### config.mk
export PLATFORM = ihp-sg13g2
export DESIGN_NAME = traffic_light_monitor
export DESIGN_NICKNAME = d
export VERILOG_FILES = /design/src/rtl/traffic_pkg.sv /design/src/rtl/traffic_light_monitor_counter.sv /design/src/rtl/traffic_light_monitor.sv
export SDC_FILE = /design/constraint.sdc
export NUM_CORES = 1
export LEC_CHECK = 0
export BUFFER_PORTS_ARGS = -buffer_cell sg13g2_buf_2
export CORE_MARGIN = 22
export CORE_UTILIZATION = 57
export DETAILED_ROUTE_END_ITERATION = 12
export PLACE_DENSITY = 0.76
export SLEW_MARGIN = 20
export SYNTH_ARGS = -nofsm -noshare
export SYNTH_HDL_FRONTEND = slang
export SYNTH_SLANG_ARGS = --single-unit
### constraint.sdc
create_clock -name clk -period 2.9 [get_ports clk]
set_input_delay 0.435 -clock clk [delete_from_list [all_inputs] [get_ports clk]]
set_output_delay 0.435 -clock clk [all_outputs]
set_load 0.02 [all_outputs]
### src/rtl/traffic_pkg.sv
// Shared phase encoding and light decode constants for the traffic light
// controller and its output-side monitor.
package traffic_pkg;

    typedef enum logic [1:0] {
        IDLE   = 2'd0,
        GREEN  = 2'd1,
        YELLOW = 2'd2,
        RED    = 2'd3
    } phase_e;

    localparam int GREEN_IDX  = 0;
    localparam int YELLOW_IDX = 1;
    localparam int RED_IDX    = 2;

    localparam logic [2:0] L_G = 3'b001 << GREEN_IDX;
    localparam logic [2:0] L_Y = 3'b001 << YELLOW_IDX;
    localparam logic [2:0] L_R = 3'b001 << RED_IDX;

    function automatic phase_e next_phase(input phase_e p);
        phase_e n;
        n = IDLE;
        case (p)
            GREEN:   n = YELLOW;
            YELLOW:  n = RED;
            RED:     n = GREEN;
            default: n = IDLE;
        endcase
        return n;
    endfunction

endpackage

### src/rtl/traffic_light_monitor_counter.sv
// Saturating seconds counter for the current phase; flags the cycle in
// which the count first rises above the supplied limit.
module phase_duration_counter #(
    parameter int pDUR_WIDTH = 6
) (
    input  logic                  clk,
    input  logic                  rst,
    input  logic                  clr_i,
    input  logic                  load_i,
    input  logic                  tick_i,
    input  logic [pDUR_WIDTH:0]   limit_i,
    output logic [pDUR_WIDTH-1:0] cnt_o,
    output logic                  over_o
);

    localparam logic [pDUR_WIDTH-1:0] MAX = '1;

    logic [pDUR_WIDTH-1:0] cnt_q, cnt_d;

    always_comb begin
        cnt_d = cnt_q;
        if (clr_i) begin
            cnt_d = '0;
        end else if (load_i) begin
            cnt_d = tick_i ? pDUR_WIDTH'(1) : '0;
        end else if (tick_i && cnt_q != MAX) begin
            cnt_d = cnt_q + 1'b1;
        end
    end

    always_ff @(posedge clk or posedge rst) begin
        if (rst) cnt_q <= '0;
        else     cnt_q <= cnt_d;
    end

    // Crossing detect, so a cleared timeout flag is not re-raised while held
    assign over_o = ({1'b0, cnt_d} > limit_i) && ({1'b0, cnt_q} <= limit_i);
    assign cnt_o  = cnt_q;

endmodule

### src/rtl/traffic_light_monitor.sv
// Passive checker of the traffic light controller outputs: tracks phase,
// measures phase length in seconds and latches sticky fault flags.
module traffic_light_monitor
    import traffic_pkg::*;
#(
    parameter int pGREEN_SEC  = 15,
    parameter int pYELLOW_SEC = 3,
    parameter int pRED_SEC    = 18,
    parameter int pTOL        = 1,
    parameter int pDUR_WIDTH  = 6
) (
    input  logic                  clk,
    input  logic                  rst,
    input  logic                  en,
    input  logic                  green_light,
    input  logic                  yellow_light,
    input  logic                  red_light,
    input  logic                  sec_tick,
    input  logic                  clr_fault,
    output logic [1:0]            phase,
    output logic [pDUR_WIDTH-1:0] last_dur,
    output logic                  dur_valid,
    output logic                  err_onehot,
    output logic                  err_order,
    output logic                  err_duration,
    output logic                  err_timeout,
    output logic                  fault
);

    function automatic int exp_sec(input phase_e p);
        int e;
        e = 0;
        case (p)
            GREEN:   e = pGREEN_SEC;
            YELLOW:  e = pYELLOW_SEC;
            RED:     e = pRED_SEC;
            default: e = 0;
        endcase
        return e;
    endfunction

    function automatic logic dur_bad(input phase_e p,
                                     input logic [pDUR_WIDTH-1:0] d);
        int di;
        di = int'(d);
        return (di > exp_sec(p) + pTOL) || (di < exp_sec(p) - pTOL);
    endfunction

    phase_e                phase_q, phase_d, lph;
    logic                  first_q, first_d;
    logic [pDUR_WIDTH-1:0] last_q, last_d, dur;
    logic                  dv_q, dv_d;
    logic                  oh_q, oh_d, ord_q, ord_d;
    logic                  du_q, du_d, to_q, to_d, fault_q;
    logic                  new_oh, new_ord, new_du;
    logic                  cnt_clr, cnt_load, over;
    logic                  none, multi;
    logic [2:0]            lights;
    logic [pDUR_WIDTH:0]   lim;

    always_comb begin
        lights             = '0;
        lights[GREEN_IDX]  = green_light;
        lights[YELLOW_IDX] = yellow_light;
        lights[RED_IDX]    = red_light;
        lph   = IDLE;
        none  = 1'b0;
        multi = 1'b0;
        case (lights)
            3'b000:  none  = 1'b1;
            L_G:     lph   = GREEN;
            L_Y:     lph   = YELLOW;
            L_R:     lph   = RED;
            default: multi = 1'b1;
        endcase
    end

    always_comb begin
        phase_d  = phase_q;
        first_d  = first_q;
        last_d   = last_q;
        dv_d     = 1'b0;
        cnt_clr  = 1'b0;
        cnt_load = 1'b0;
        new_oh   = 1'b0;
        new_ord  = 1'b0;
        new_du   = 1'b0;
        if (!en) begin
            phase_d = IDLE;
            cnt_clr = 1'b1;
        end else if (phase_q == IDLE) begin
            cnt_clr = 1'b1;
            if (multi) begin
                new_oh = 1'b1;
            end else if (lph == GREEN) begin
                phase_d = GREEN;
                first_d = 1'b1;
            end else if (!none) begin
                phase_d  = lph;
                new_ord  = 1'b1;
                first_d  = 1'b1;
                cnt_clr  = 1'b0;
                cnt_load = 1'b1;
            end
        end else if (none || multi) begin
            new_oh = 1'b1;
        end else if (lph == next_phase(phase_q)) begin
            phase_d  = lph;
            last_d   = dur;
            dv_d     = 1'b1;
            new_du   = !first_q && dur_bad(phase_q, dur);
            first_d  = 1'b0;
            cnt_load = 1'b1;
        end else if (lph != phase_q) begin
            phase_d  = lph;
            new_ord  = 1'b1;
            first_d  = 1'b1;
            cnt_load = 1'b1;
        end
        lim  = (pDUR_WIDTH+1)'(exp_sec(phase_d) + pTOL);
        oh_d  = (clr_fault ? 1'b0 : oh_q)  | new_oh;
        ord_d = (clr_fault ? 1'b0 : ord_q) | new_ord;
        du_d  = (clr_fault ? 1'b0 : du_q)  | new_du;
        to_d  = (clr_fault ? 1'b0 : to_q)
              | (en && phase_d != IDLE && over);
    end

    phase_duration_counter #(.pDUR_WIDTH(pDUR_WIDTH)) u_cnt (
        .clk     (clk),
        .rst     (rst),
        .clr_i   (cnt_clr),
        .load_i  (cnt_load),
        .tick_i  (sec_tick),
        .limit_i (lim),
        .cnt_o   (dur),
        .over_o  (over)
    );

    always_ff @(posedge clk or posedge rst) begin
        if (rst) begin
            phase_q <= IDLE;
            first_q <= 1'b0;
            last_q  <= '0;
            dv_q    <= 1'b0;
            oh_q    <= 1'b0;
            ord_q   <= 1'b0;
            du_q    <= 1'b0;
            to_q    <= 1'b0;
            fault_q <= 1'b0;
        end else begin
            phase_q <= phase_d;
            first_q <= first_d;
            last_q  <= last_d;
            dv_q    <= dv_d;
            oh_q    <= oh_d;
            ord_q   <= ord_d;
            du_q    <= du_d;
            to_q    <= to_d;
            fault_q <= oh_d | ord_d | du_d | to_d;
        end
    end

    assign phase        = phase_q;
    assign last_dur     = last_q;
    assign dur_valid    = dv_q;
    assign err_onehot   = oh_q;
    assign err_order    = ord_q;
    assign err_duration = du_q;
    assign err_timeout  = to_q;
    assign fault        = fault_q;

endmodule

==> results of run 1 <==
[sequential cells by signal, indices dropped and copies added (netlist names)]
name and cells:
last_dur 6, u_cnt.cnt_o 6, phase 2, dur_valid 1, err_duration 1, err_onehot 1
err_order 1, err_timeout 1, fault 1, first_q 1
[metal layers]
| metal | track usage | up-vias | part of all wire |
|---|---|---|---|
| Metal2 | 0.138 | 619 | 0.50 |
| Metal3 | 0.0883 | 45 | 0.46 |
| Metal1 | - | 710 | - |
| Metal5 | 0 | - | 0.0016 |
| Metal4 | 0 | 2 | 0.042 |
[layout by cell type (no fill, tap or decap), types with 9 or more instances in the layout]
| master | n |
|---|---|
| nor2_1 | 11 |
| dfrbpq_1 | 21 |
| nand2_1 | 17 |
| nor2b_1 | 9 |
| buf_1 | 13 |
| a21oi_1 | 12 |
| nand2b_1 | 9 |
| buf_2 | 26 |
| inv_1 | 15 |
| o21ai_1 | 21 |
[Yosys cell counts (all sizes together)]
cell     n  share of area
dfrbpq  21           0.39
and4     1         0.0055
buf     12          0.066
inv     12          0.025
and2     6          0.021
nor2b   10          0.036
nand4    4          0.017
nor4     4          0.017
nand2b   9          0.031
a22oi    6          0.025
a21oi   12          0.041
nand3    6          0.021
mux2     5          0.034
nand2   17          0.047
a221oi   4          0.022
o21ai   21          0.072
a21o     7          0.034
nand3b   2         0.0097
nor3     7          0.027
or2      3          0.011
nor2    11          0.030
xnor2    3          0.017
[power by group through the flow]
stage / Combinational (W) / Clock (W) / Sequential [W]
global placement: 0.0000985 / 0 / 0.000424
detailed placement: 0.000100 / 0 / 0.000425
CTS: 0.000101 / 0.0000997 / 0.000418
floorplan: 0.0000681 / 0 / 0.000431
finish: 0.000101 / 0.0000952 / 0.000418
global route: 0.000110 / 0.000108 / 0.000419
[worst reg2reg max path, stage by stage (launching register included)]
cell,delay [ns]
dfrbpq_1,0.25
buf_1,0.18
nor2_1,0.11
a21oi_1,0.12
nand4_1,0.40
nor3_2,0.18
a221oi_1,0.12
o21ai_1,0.15
a21o_1,0.13
[layout make-up]
cell class | count | area share
clock buffers | 5 | 0.0162
flip-flops and latches | 21 | 0.367
repair buffers | 34 | 0.102
multi-input cells | 138 | 0.486
inverters | 12 | 0.0233
clock inverters | 3 | 0.00583
[worst min-delay path by stage]
stage	from	end	cells past startpoint
after floorplan	first_q	first_q	2
final	last_dur[5]	last_dur[5]	2
after detailed placement	last_dur[5]	last_dur[5]	2
after global placement	last_dur[4]	last_dur[4]	2
after CTS	last_dur[5]	last_dur[5]	2
after global routing	last_dur[5]	last_dur[5]	2
[stage by stage]
stage               area [um^2]  total power (W)  cells
floorplan                  2630         0.000499    183
global route               2800         0.000637    213
detailed placement         2740         0.000525    205
CTS                        2800         0.000618    213
finish                     2800         0.000614    213
global placement           2740         0.000523    205
[cells by family (layout without fill, tap and decap cells)]
| group | Yosys count | count (layout) | share of synthesized area |
|---|---|---|---|
| XOR/XNOR | 3 | 3 | 0.0166 |
| buffers and inverters | 24 | 54 | 0.0910 |
| multiplexers | 5 | 5 | 0.0345 |
| AND/OR/NAND/NOR | 80 | 80 | 0.272 |
| AO/OA/AOI/OAI | 50 | 50 | 0.195 |
| flip-flops | 21 | 21 | 0.391 |
==> impl_metrics.json, run 1 <==
{
  "tns_ns": 0,
  "ant_nets": 0,
  "critPathSlowestCell": "nand4_1",
  "pre_cts_ws_ns": 0.844,
  "crit_end": "fault",
  "grt_max_degree": 9,
  "vias": 1376,
  "cp.arrival_ns": 1.98,
  "antenna_found_initial": 0,
  "r2r_cells": 8,
  "r2r-end": "fault",
  "ys_types": 30,
  "fp.dieH_um": 112,
  "grt_pass1_wl_um": 7730,
  "drv_cap": 0,
  "path_common_cell": "buf_1",
  "clk_path_buf_depth": 2,
  "final_core_util": 0.645,
  "wirelength_metal2_um": 2440,
  "taps": 0,
  "rows": 17,
  "globalRoute.totalOverflow": 0,
  "drive_gt1_frac": 0.141,
  "path_max_fanout": 8,
  "areaGrowthSynthToFinish_pct": 6.55,
  "internal_power_w": 0.000490,
  "postCtsResizedCells": 0,
  "fin_crit_sh": 0.657,
  "path_class": "primary input to flop",
  "holdWs_ns": 0.289,
  "drt_iter0_drc": 108,
  "comb_power_share": 0.164,
  "cts.sink_count": 21,
  "finalMaxSlewViolations": 0,
  "metal3WireLength_um": 2270,
  "tightest_slew_ns": 0.422,
  "final_nets": 220,
  "p_sw_w": 0.000124,
  "ios": 22,
  "cp.depth": 10,
  "syn_area_per_cell_um2": 14.4,
  "synth_seq_cells": 21,
  "startpoint_type": "primary input",
  "critPathLaunch": "green_light",
  "hold_class": "flop to flop",
  "worstSkewPairLatency_ns": 0.19,
  "htreeDepth": 2,
  "clock-skew-final_ns": 0.00684,
  "root_buffer": "buf_2",
  "regToRegSetupSlack_ns": 1.14,
  "drcViolationCount": 0,
  "netlist_instances": 183,
  "route.metal4.wl_um": 207,
  "layout_setup_ws_ns": 0.994,
  "outcome": "finished clean",
  "die_x_um": 112,
  "wire_per_inst_um": 23.1,
  "grt_usage": 0.0549,
  "yosysSeqAreaShare": 0.391,
  "power_density_nw_per_um2": 219,
  "holdBufCountCts": 0,
  "gp_congestion": 0.494,
  "num_antenna_cells": 0,
  "drv_fanout": 0,
  "r2r_start": "phase[1]",
  "worstPathCellList": "buf_2, buf_1, buf_1, nor2b_1, a21oi_1, nand4_1, nor3_2, a221oi_1, o21ai_1, a21o_1",
  "syn_area_um2": 2630,
  "dr.pass1.iters": 4,
  "via_per_inst": 6.46,
  "relSlewSlack": 0.832,
  "netSwitchingFraction": 0.202,
  "finalWirelength_um": 4930,
  "ir_drop_v": 0.000723,
  "cts_tree": "done",
  "grt_pass1_vias": 1294,
  "clkTransAtPathRegs_ns": 0.06,
  "worstPathRequired_ns": 2.97,
  "crit_buf_inv": 3,
  "leakage_nw": 108,
  "regArea_um2": 1030,
  "start_util": 0.605,
  "max_freq_mhz": 525,
  "postCtsSetupRepairBufs": 0,
  "slowest_delay_ns": 0.40,
  "port_buffers": 21,
  "crit_path_end_kind": "flop",
  "ys_warn_count": 1,
  "p_clk_frac": 0.155,
  "dp_hpwl_um": 4000,
  "core-area_um2": 4350,
  "min_period_ns": 1.91,
  "hold_viol": 0,
  "synthesis.nets": 191,
  "setup_viol": 0,
  "n_fill_cell": 236,
  "critical-path-top-delay-family": "simple AND/OR/NAND/NOR gates",
  "seqPwrFrac": 0.681,
  "dieArea_um2": 12500,
  "rsz0062_at_grt": "false",
  "multi_input_area_um2": 1360,
  "cts_buffers": 5
}
(Power assumes the default switching activity.)
==> inputs of run 2 (changes only) <==
ABC_AREA = 1   (was not set)
CORE_UTILIZATION = 51   (was 57)
PLACE_DENSITY = 0.73   (was 0.76)
clock period = 1.7 ns   (was 2.9 ns; I/O delays follow)
==> run 2 against run 1 <==
Sequential share of layout area rose by 3.7 points. Register-to-register slack worse by 0.96 ns. Area after synthesis shrank 13%. Wire length fell by 14%. Total power grew 74%. Critical path depth up 4.
==> impl_metrics.json, run 2 <==
{
  "outcome": "finished clean",
  "wirelength_metal2_um": 2210,
  "dp_hpwl_um": 3430,
  "clkTransAtPathRegs_ns": 0.07,
  "path_class": "flop to flop",
  "postCtsSetupRepairBufs": 0,
  "tns_ns": 0,
  "regArea_um2": 1030,
  "crit_path_end_kind": "flop",
  "syn_area_per_cell_um2": 13.6,
  "ys_types": 24,
  "critPathLaunch": "u_cnt.cnt_o[2]",
  "postCtsResizedCells": 0,
  "synth.most_common_cell": "inv_1",
  "gp_congestion": 0.510,
  "final_core_util": 0.594,
  "clock-skew-final_ns": 0.0121,
  "cts_buffers": 5,
  "antenna_found_initial": 0,
  "r2r_start": "u_cnt.cnt_o[2]",
  "areaGrowthSynthToFinish_pct": 11.8,
  "ys_top_cells_by_area": "dfrbpq_1, nand2_2, nand2_1",
  "worstPathRequired_ns": 1.78,
  "rows": 17,
  "min_period_ns": 1.52,
  "crit_end": "fault",
  "cts_tree": "done",
  "start_util": 0.532,
  "num_antenna_cells": 0,
  "leakage_nw": 118,
  "n_fill_cell": 253,
  "fp.dieH_um": 111,
  "layout_setup_ws_ns": 0.183,
  "ys_warn_count": 1,
  "port_buffers": 21,
  "regToRegSetupSlack_ns": 0.18,
  "grt_pass1_wl_um": 6830,
  "route.metal4.wl_um": 187,
  "multi_input_area_um2": 1090,
  "synth_common_cells": "inv_1, nand2_1, dfrbpq_1, nand2_2, a21oi_1",
  "core-area_um2": 4290,
  "final_common_cell": "inv_1",
  "pre_cts_ws_ns": 0.137,
  "grt_max_degree": 9,
  "max_freq_mhz": 659,
  "finalWirelength_um": 4230,
  "ys.flop_type": "dfrbpq_1",
  "metal3WireLength_um": 1820,
  "syn_area_um2": 2280,
  "r2r_cells": 14,
  "synthesis.nets": 175,
  "clk_path_buf_depth": 2,
  "globalRoute.totalOverflow": 0,
  "total_power_w": 0.00107,
  "ir_drop_v": 0.00329,
  "die_x_um": 111,
  "cp.arrival_ns": 1.60,
  "relSlewSlack": 0.907,
  "holdBufCountCts": 0,
  "drcViolationCount": 0,
  "setup_viol": 0,
  "hold_viol": 0,
  "final_cell_mix": "inv_1, buf_2, nand2_1",
  "drv_fanout": 0,
  "ios": 22,
  "via_per_inst": 5.80,
  "cts.sink_count": 21,
  "final_nets": 205,
  "path_max_fanout": 8,
  "holdWs_ns": 0.230,
  "r2r-end": "fault",
  "taps": 0,
  "synth_top_area_frac": 0.451,
  "yosysTopAreaCell": "dfrbpq_1",
  "power_density_nw_per_um2": 420,
  "grt_pass1_vias": 1145,
  "drv_cap": 0,
  "drive_gt1_frac": 0.268,
  "ant_nets": 0,
  "dieArea_um2": 12300,
  "dr.pass1.iters": 4,
  "synth_seq_cells": 21,
  "tightest_slew_ns": 0.232,
  "hold_class": "primary input to flop",
  "fin_crit_sh": 0.892,
  "netlist_instances": 167,
  "root_buffer": "buf_2",
  "wire_per_inst_um": 21.4,
  "startpoint_type": "flop",
  "finalMaxSlewViolations": 0,
  "rsz0062_at_grt": "false",
  "vias": 1149,
  "drt_iter0_drc": 77,
  "htreeDepth": 2,
  "yosysSeqAreaShare": 0.451,
  "grt_usage": 0.0509,
  "worstSkewPairLatency_ns": 0.20
}
[run 2: cell count changes after synthesis, moves of 5 or more]
cell	previous run	this run
nand2_1	17	24
o21ai_1	21	13
nand2b_1	9	1
mux2_1	5	0
nand3_1	6	11
nor2b_1	9	1
nand2_2	0	17
a21o_1	6	0
inv_1	12	26
[run 2: where the power goes]
| part | internal [W] | total [W] | switching, W |
|---|---|---|---|
| registers | 0.000718 | 0.000734 | 0.0000163 |
| clock network | 0.0000641 | 0.000172 | 0.000108 |
| logic | 0.0000601 | 0.000163 | 0.000103 |
[run 2: metrics by stage]
stage,std cells,instance area [um^2]
after floorplan,167,2280
after global placement,190,2490
after detailed placement,190,2490
after CTS,198,2550
after global routing,198,2550
final,198,2550
[run 2: cell type report]
| class | instances | area share |
|---|---|---|
| multi-input combinational | 117 | 0.427 |
| sequential | 21 | 0.404 |
| timing repair buffer | 24 | 0.0840 |
| inverter | 28 | 0.0613 |
| clock buffer | 5 | 0.0178 |
| clock inverter | 3 | 0.00641 |
[run 2: metal layers]
metal,up-vias,global-route usage,share of wire
Metal1,614,-,-
Metal3,35,0.0737,0.43
Metal2,498,0.138,0.52
Metal5,-,0,0.0035
Metal4,2,0,0.044
[run 2: logic make-up after synthesis]
| group | Yosys count | synth area share |
|---|---|---|
| and+or+nand+nor | 81 | 0.320 |
| AOI/OAI and AO/OA | 34 | 0.144 |
| buffers and inverters | 29 | 0.0717 |
| DFF | 21 | 0.451 |
| xor gates and xnor gates | 2 | 0.0127 |
[run 2: worst min-delay path by stage]
stage	from	to	slack, ns	cells after the start
after floorplan	first_q	first_q	0.29	2
after global placement	last_dur[2]	last_dur[2]	0.28	2
after detailed placement	last_dur[1]	last_dur[1]	0.28	2
after CTS	clr_fault	err_order	0.23	2
after global routing	clr_fault	err_order	0.23	2
final	clr_fault	err_order	0.23	2
[run 2: critical path, cell delays in order, from the launching register on]
cell and delay (ns):
dfrbpq_1 0.28, nand3_1 0.16, nor2_2 0.12, nand3_1 0.14, and3_1 0.13, nor2_1 0.08, nor2b_2 0.13, nand2_2 0.05
nand2_2 0.04, nand2_2 0.05, nand2_2 0.03, nand2_2 0.04, nand2_2 0.03, nand2_2 0.06, nand3_1 0.04
==> inputs of run 3 (changes only) <==
PLACE_DENSITY = not set   (was 0.73)
PLACE_DENSITY_LB_ADDON = 0.3   (was not set)
==> run 3 against run 2 <==
Non-clock buffer count rose by 2. Flip-flop and latch count did not move. Cell count rose by 1.0%. First-iteration DRC count rose by 21%. Worst hold slack improved by 0.019 ns. Sequential share of layout area fell by 0.16 points. Total power rose by 0.38%. Cell area rose by 0.57%. Critical endpoint is now err_timeout.
==> impl_metrics.json, run 3 (same netlist as run 2, synthesis figures left out) <==
{
  "holdBufCountCts": 0,
  "crit_buf_inv": 0,
  "cp.depth": 14,
  "htreeDepth": 2,
  "r2r_cells": 14,
  "final_nets": 207,
  "cts_tree": "done",
  "startpoint_type": "flop",
  "wire_per_inst_um": 21.8,
  "crit_end": "err_timeout",
  "setup_viol": 0,
  "rsz0062_at_grt": "false",
  "tightest_slew_ns": 0.227,
  "power_density_nw_per_um2": 419,
  "drv_cap": 0,
  "start_util": 0.532,
  "finalMaxSlewViolations": 0,
  "ant_nets": 0,
  "postCtsResizedCells": 0,
  "metal3_usage": 0.0752,
  "via_per_inst": 5.82,
  "worstPathCellList": "nand3_1, nor2_2, nand3_1, a21oi_1, nand3_1, nand2_1, nand3_1, nand2_2, nand2_2, nand2_2, nand2_2, nand2_2, nand2_2, nand2_1",
  "antenna_found_initial": 0,
  "finalWirelength_um": 4370,
  "use_metal2": 0.142,
  "hold_path_depth": 2,
  "max_freq_mhz": 660,
  "vias": 1163,
  "ir_drop_v": 0.00244,
  "port_buffers": 21,
  "globalRoute.totalOverflow": 0,
  "dp_hpwl_um": 3560,
  "num_antenna_cells": 0,
  "fp.dieH_um": 111,
  "critical-path-top-delay-family": "simple AND/OR/NAND/NOR gates",
  "r2r-end": "err_timeout",
  "metal4_usage": 0,
  "n_fill_cell": 249,
  "postCtsSetupRepairBufs": 0,
  "cts.sink_count": 21,
  "clkTransAtPathRegs_ns": 0.07,
  "drt_iter0_drc": 93,
  "final_common_cell": "inv_1",
  "rows": 17,
  "grt_max_degree": 9,
  "taps": 0,
  "outcome": "finished clean",
  "fin_crit_sh": 0.891,
  "gp_congestion": 0.506,
  "cts_buffers": 5,
  "critPathLaunch": "u_cnt.cnt_o[1]",
  "root_buffer": "buf_2",
  "path_class": "flop to flop",
  "tns_ns": 0,
  "dieArea_um2": 12300,
  "hold_viol": 0,
  "worstPathRequired_ns": 1.78,
  "path_max_fanout": 8,
  "crit_path_end_kind": "flop",
  "r2r_start": "u_cnt.cnt_o[1]",
  "dr.pass1.iters": 4,
  "grt_usage": 0.0521,
  "grt_pass1_wl_um": 7010,
  "regToRegSetupSlack_ns": 0.18,
  "busiest_layer": "Metal2",
  "slowest_delay_ns": 0.29,
  "cp.arrival_ns": 1.59,
  "worstSkewPairLatency_ns": 0.20,
  "areaGrowthSynthToFinish_pct": 12.4,
  "drv_fanout": 0,
  "min_period_ns": 1.52,
  "ios": 22,
  "fin_area_um2": 2560,
  "total_power_w": 0.00107,
  "grt_pass1_vias": 1160,
  "drive_gt1_frac": 0.265,
  "relSlewSlack": 0.910,
  "clock-skew-final_ns": 0.00792,
  "critPathSlowestCell": "dfrbpq_1",
  "hold_class": "primary input to flop",
  "clk_path_buf_depth": 2,
  "drcViolationCount": 0,
  "die_x_um": 111,
  "leakage_nw": 117,
  "core-area_um2": 4290,
  "final_cell_mix": "inv_1, buf_2, nand2_1",
  "path_common_cell": "nand2_2",
  "placed_area_um2": 2500
}
[run 3: worst min-delay path by stage]
stage                startpoint     endpoint
floorplan               first_q      first_q
global placement    last_dur[0]  last_dur[0]
detailed placement  last_dur[2]  last_dur[2]
CTS                   clr_fault    err_order
global route          clr_fault    err_order
finish                clr_fault    err_order
[run 3: power by group]
part           switching, W  internal [W]
clock              0.000109     0.0000641
sequential        0.0000181      0.000718
combinational      0.000103     0.0000606
[run 3: routing by layer]
metal / wire length [um] / share of wire
Metal4: 241 / 0.055
Metal2: 2340 / 0.53
Metal3: 1790 / 0.41
Metal5: 0 / 0
[run 3: layout make-up]
cell class / instances / area, um^2 / area share
inverter: 28 / 156 / 0.0609
multi-input combinational: 117 / 1090 / 0.424
timing repair buffer: 26 / 227 / 0.0885
clock buffer: 5 / 45.4 / 0.0177
clock inverter: 3 / 16.3 / 0.00637
sequential: 21 / 1030 / 0.402
[run 3: per-stage QoR]
stage	hold slack [ns]	setup WS (ns)	util	cells
final	0.249	0.185	0.598	200
after global routing	0.236	0.0155	0.598	200
after CTS	0.233	0.162	0.597	200
after detailed placement	0.281	0.170	0.583	192
after global placement	0.277	0.221	0.583	192
after floorplan	0.287	0.412	-	167
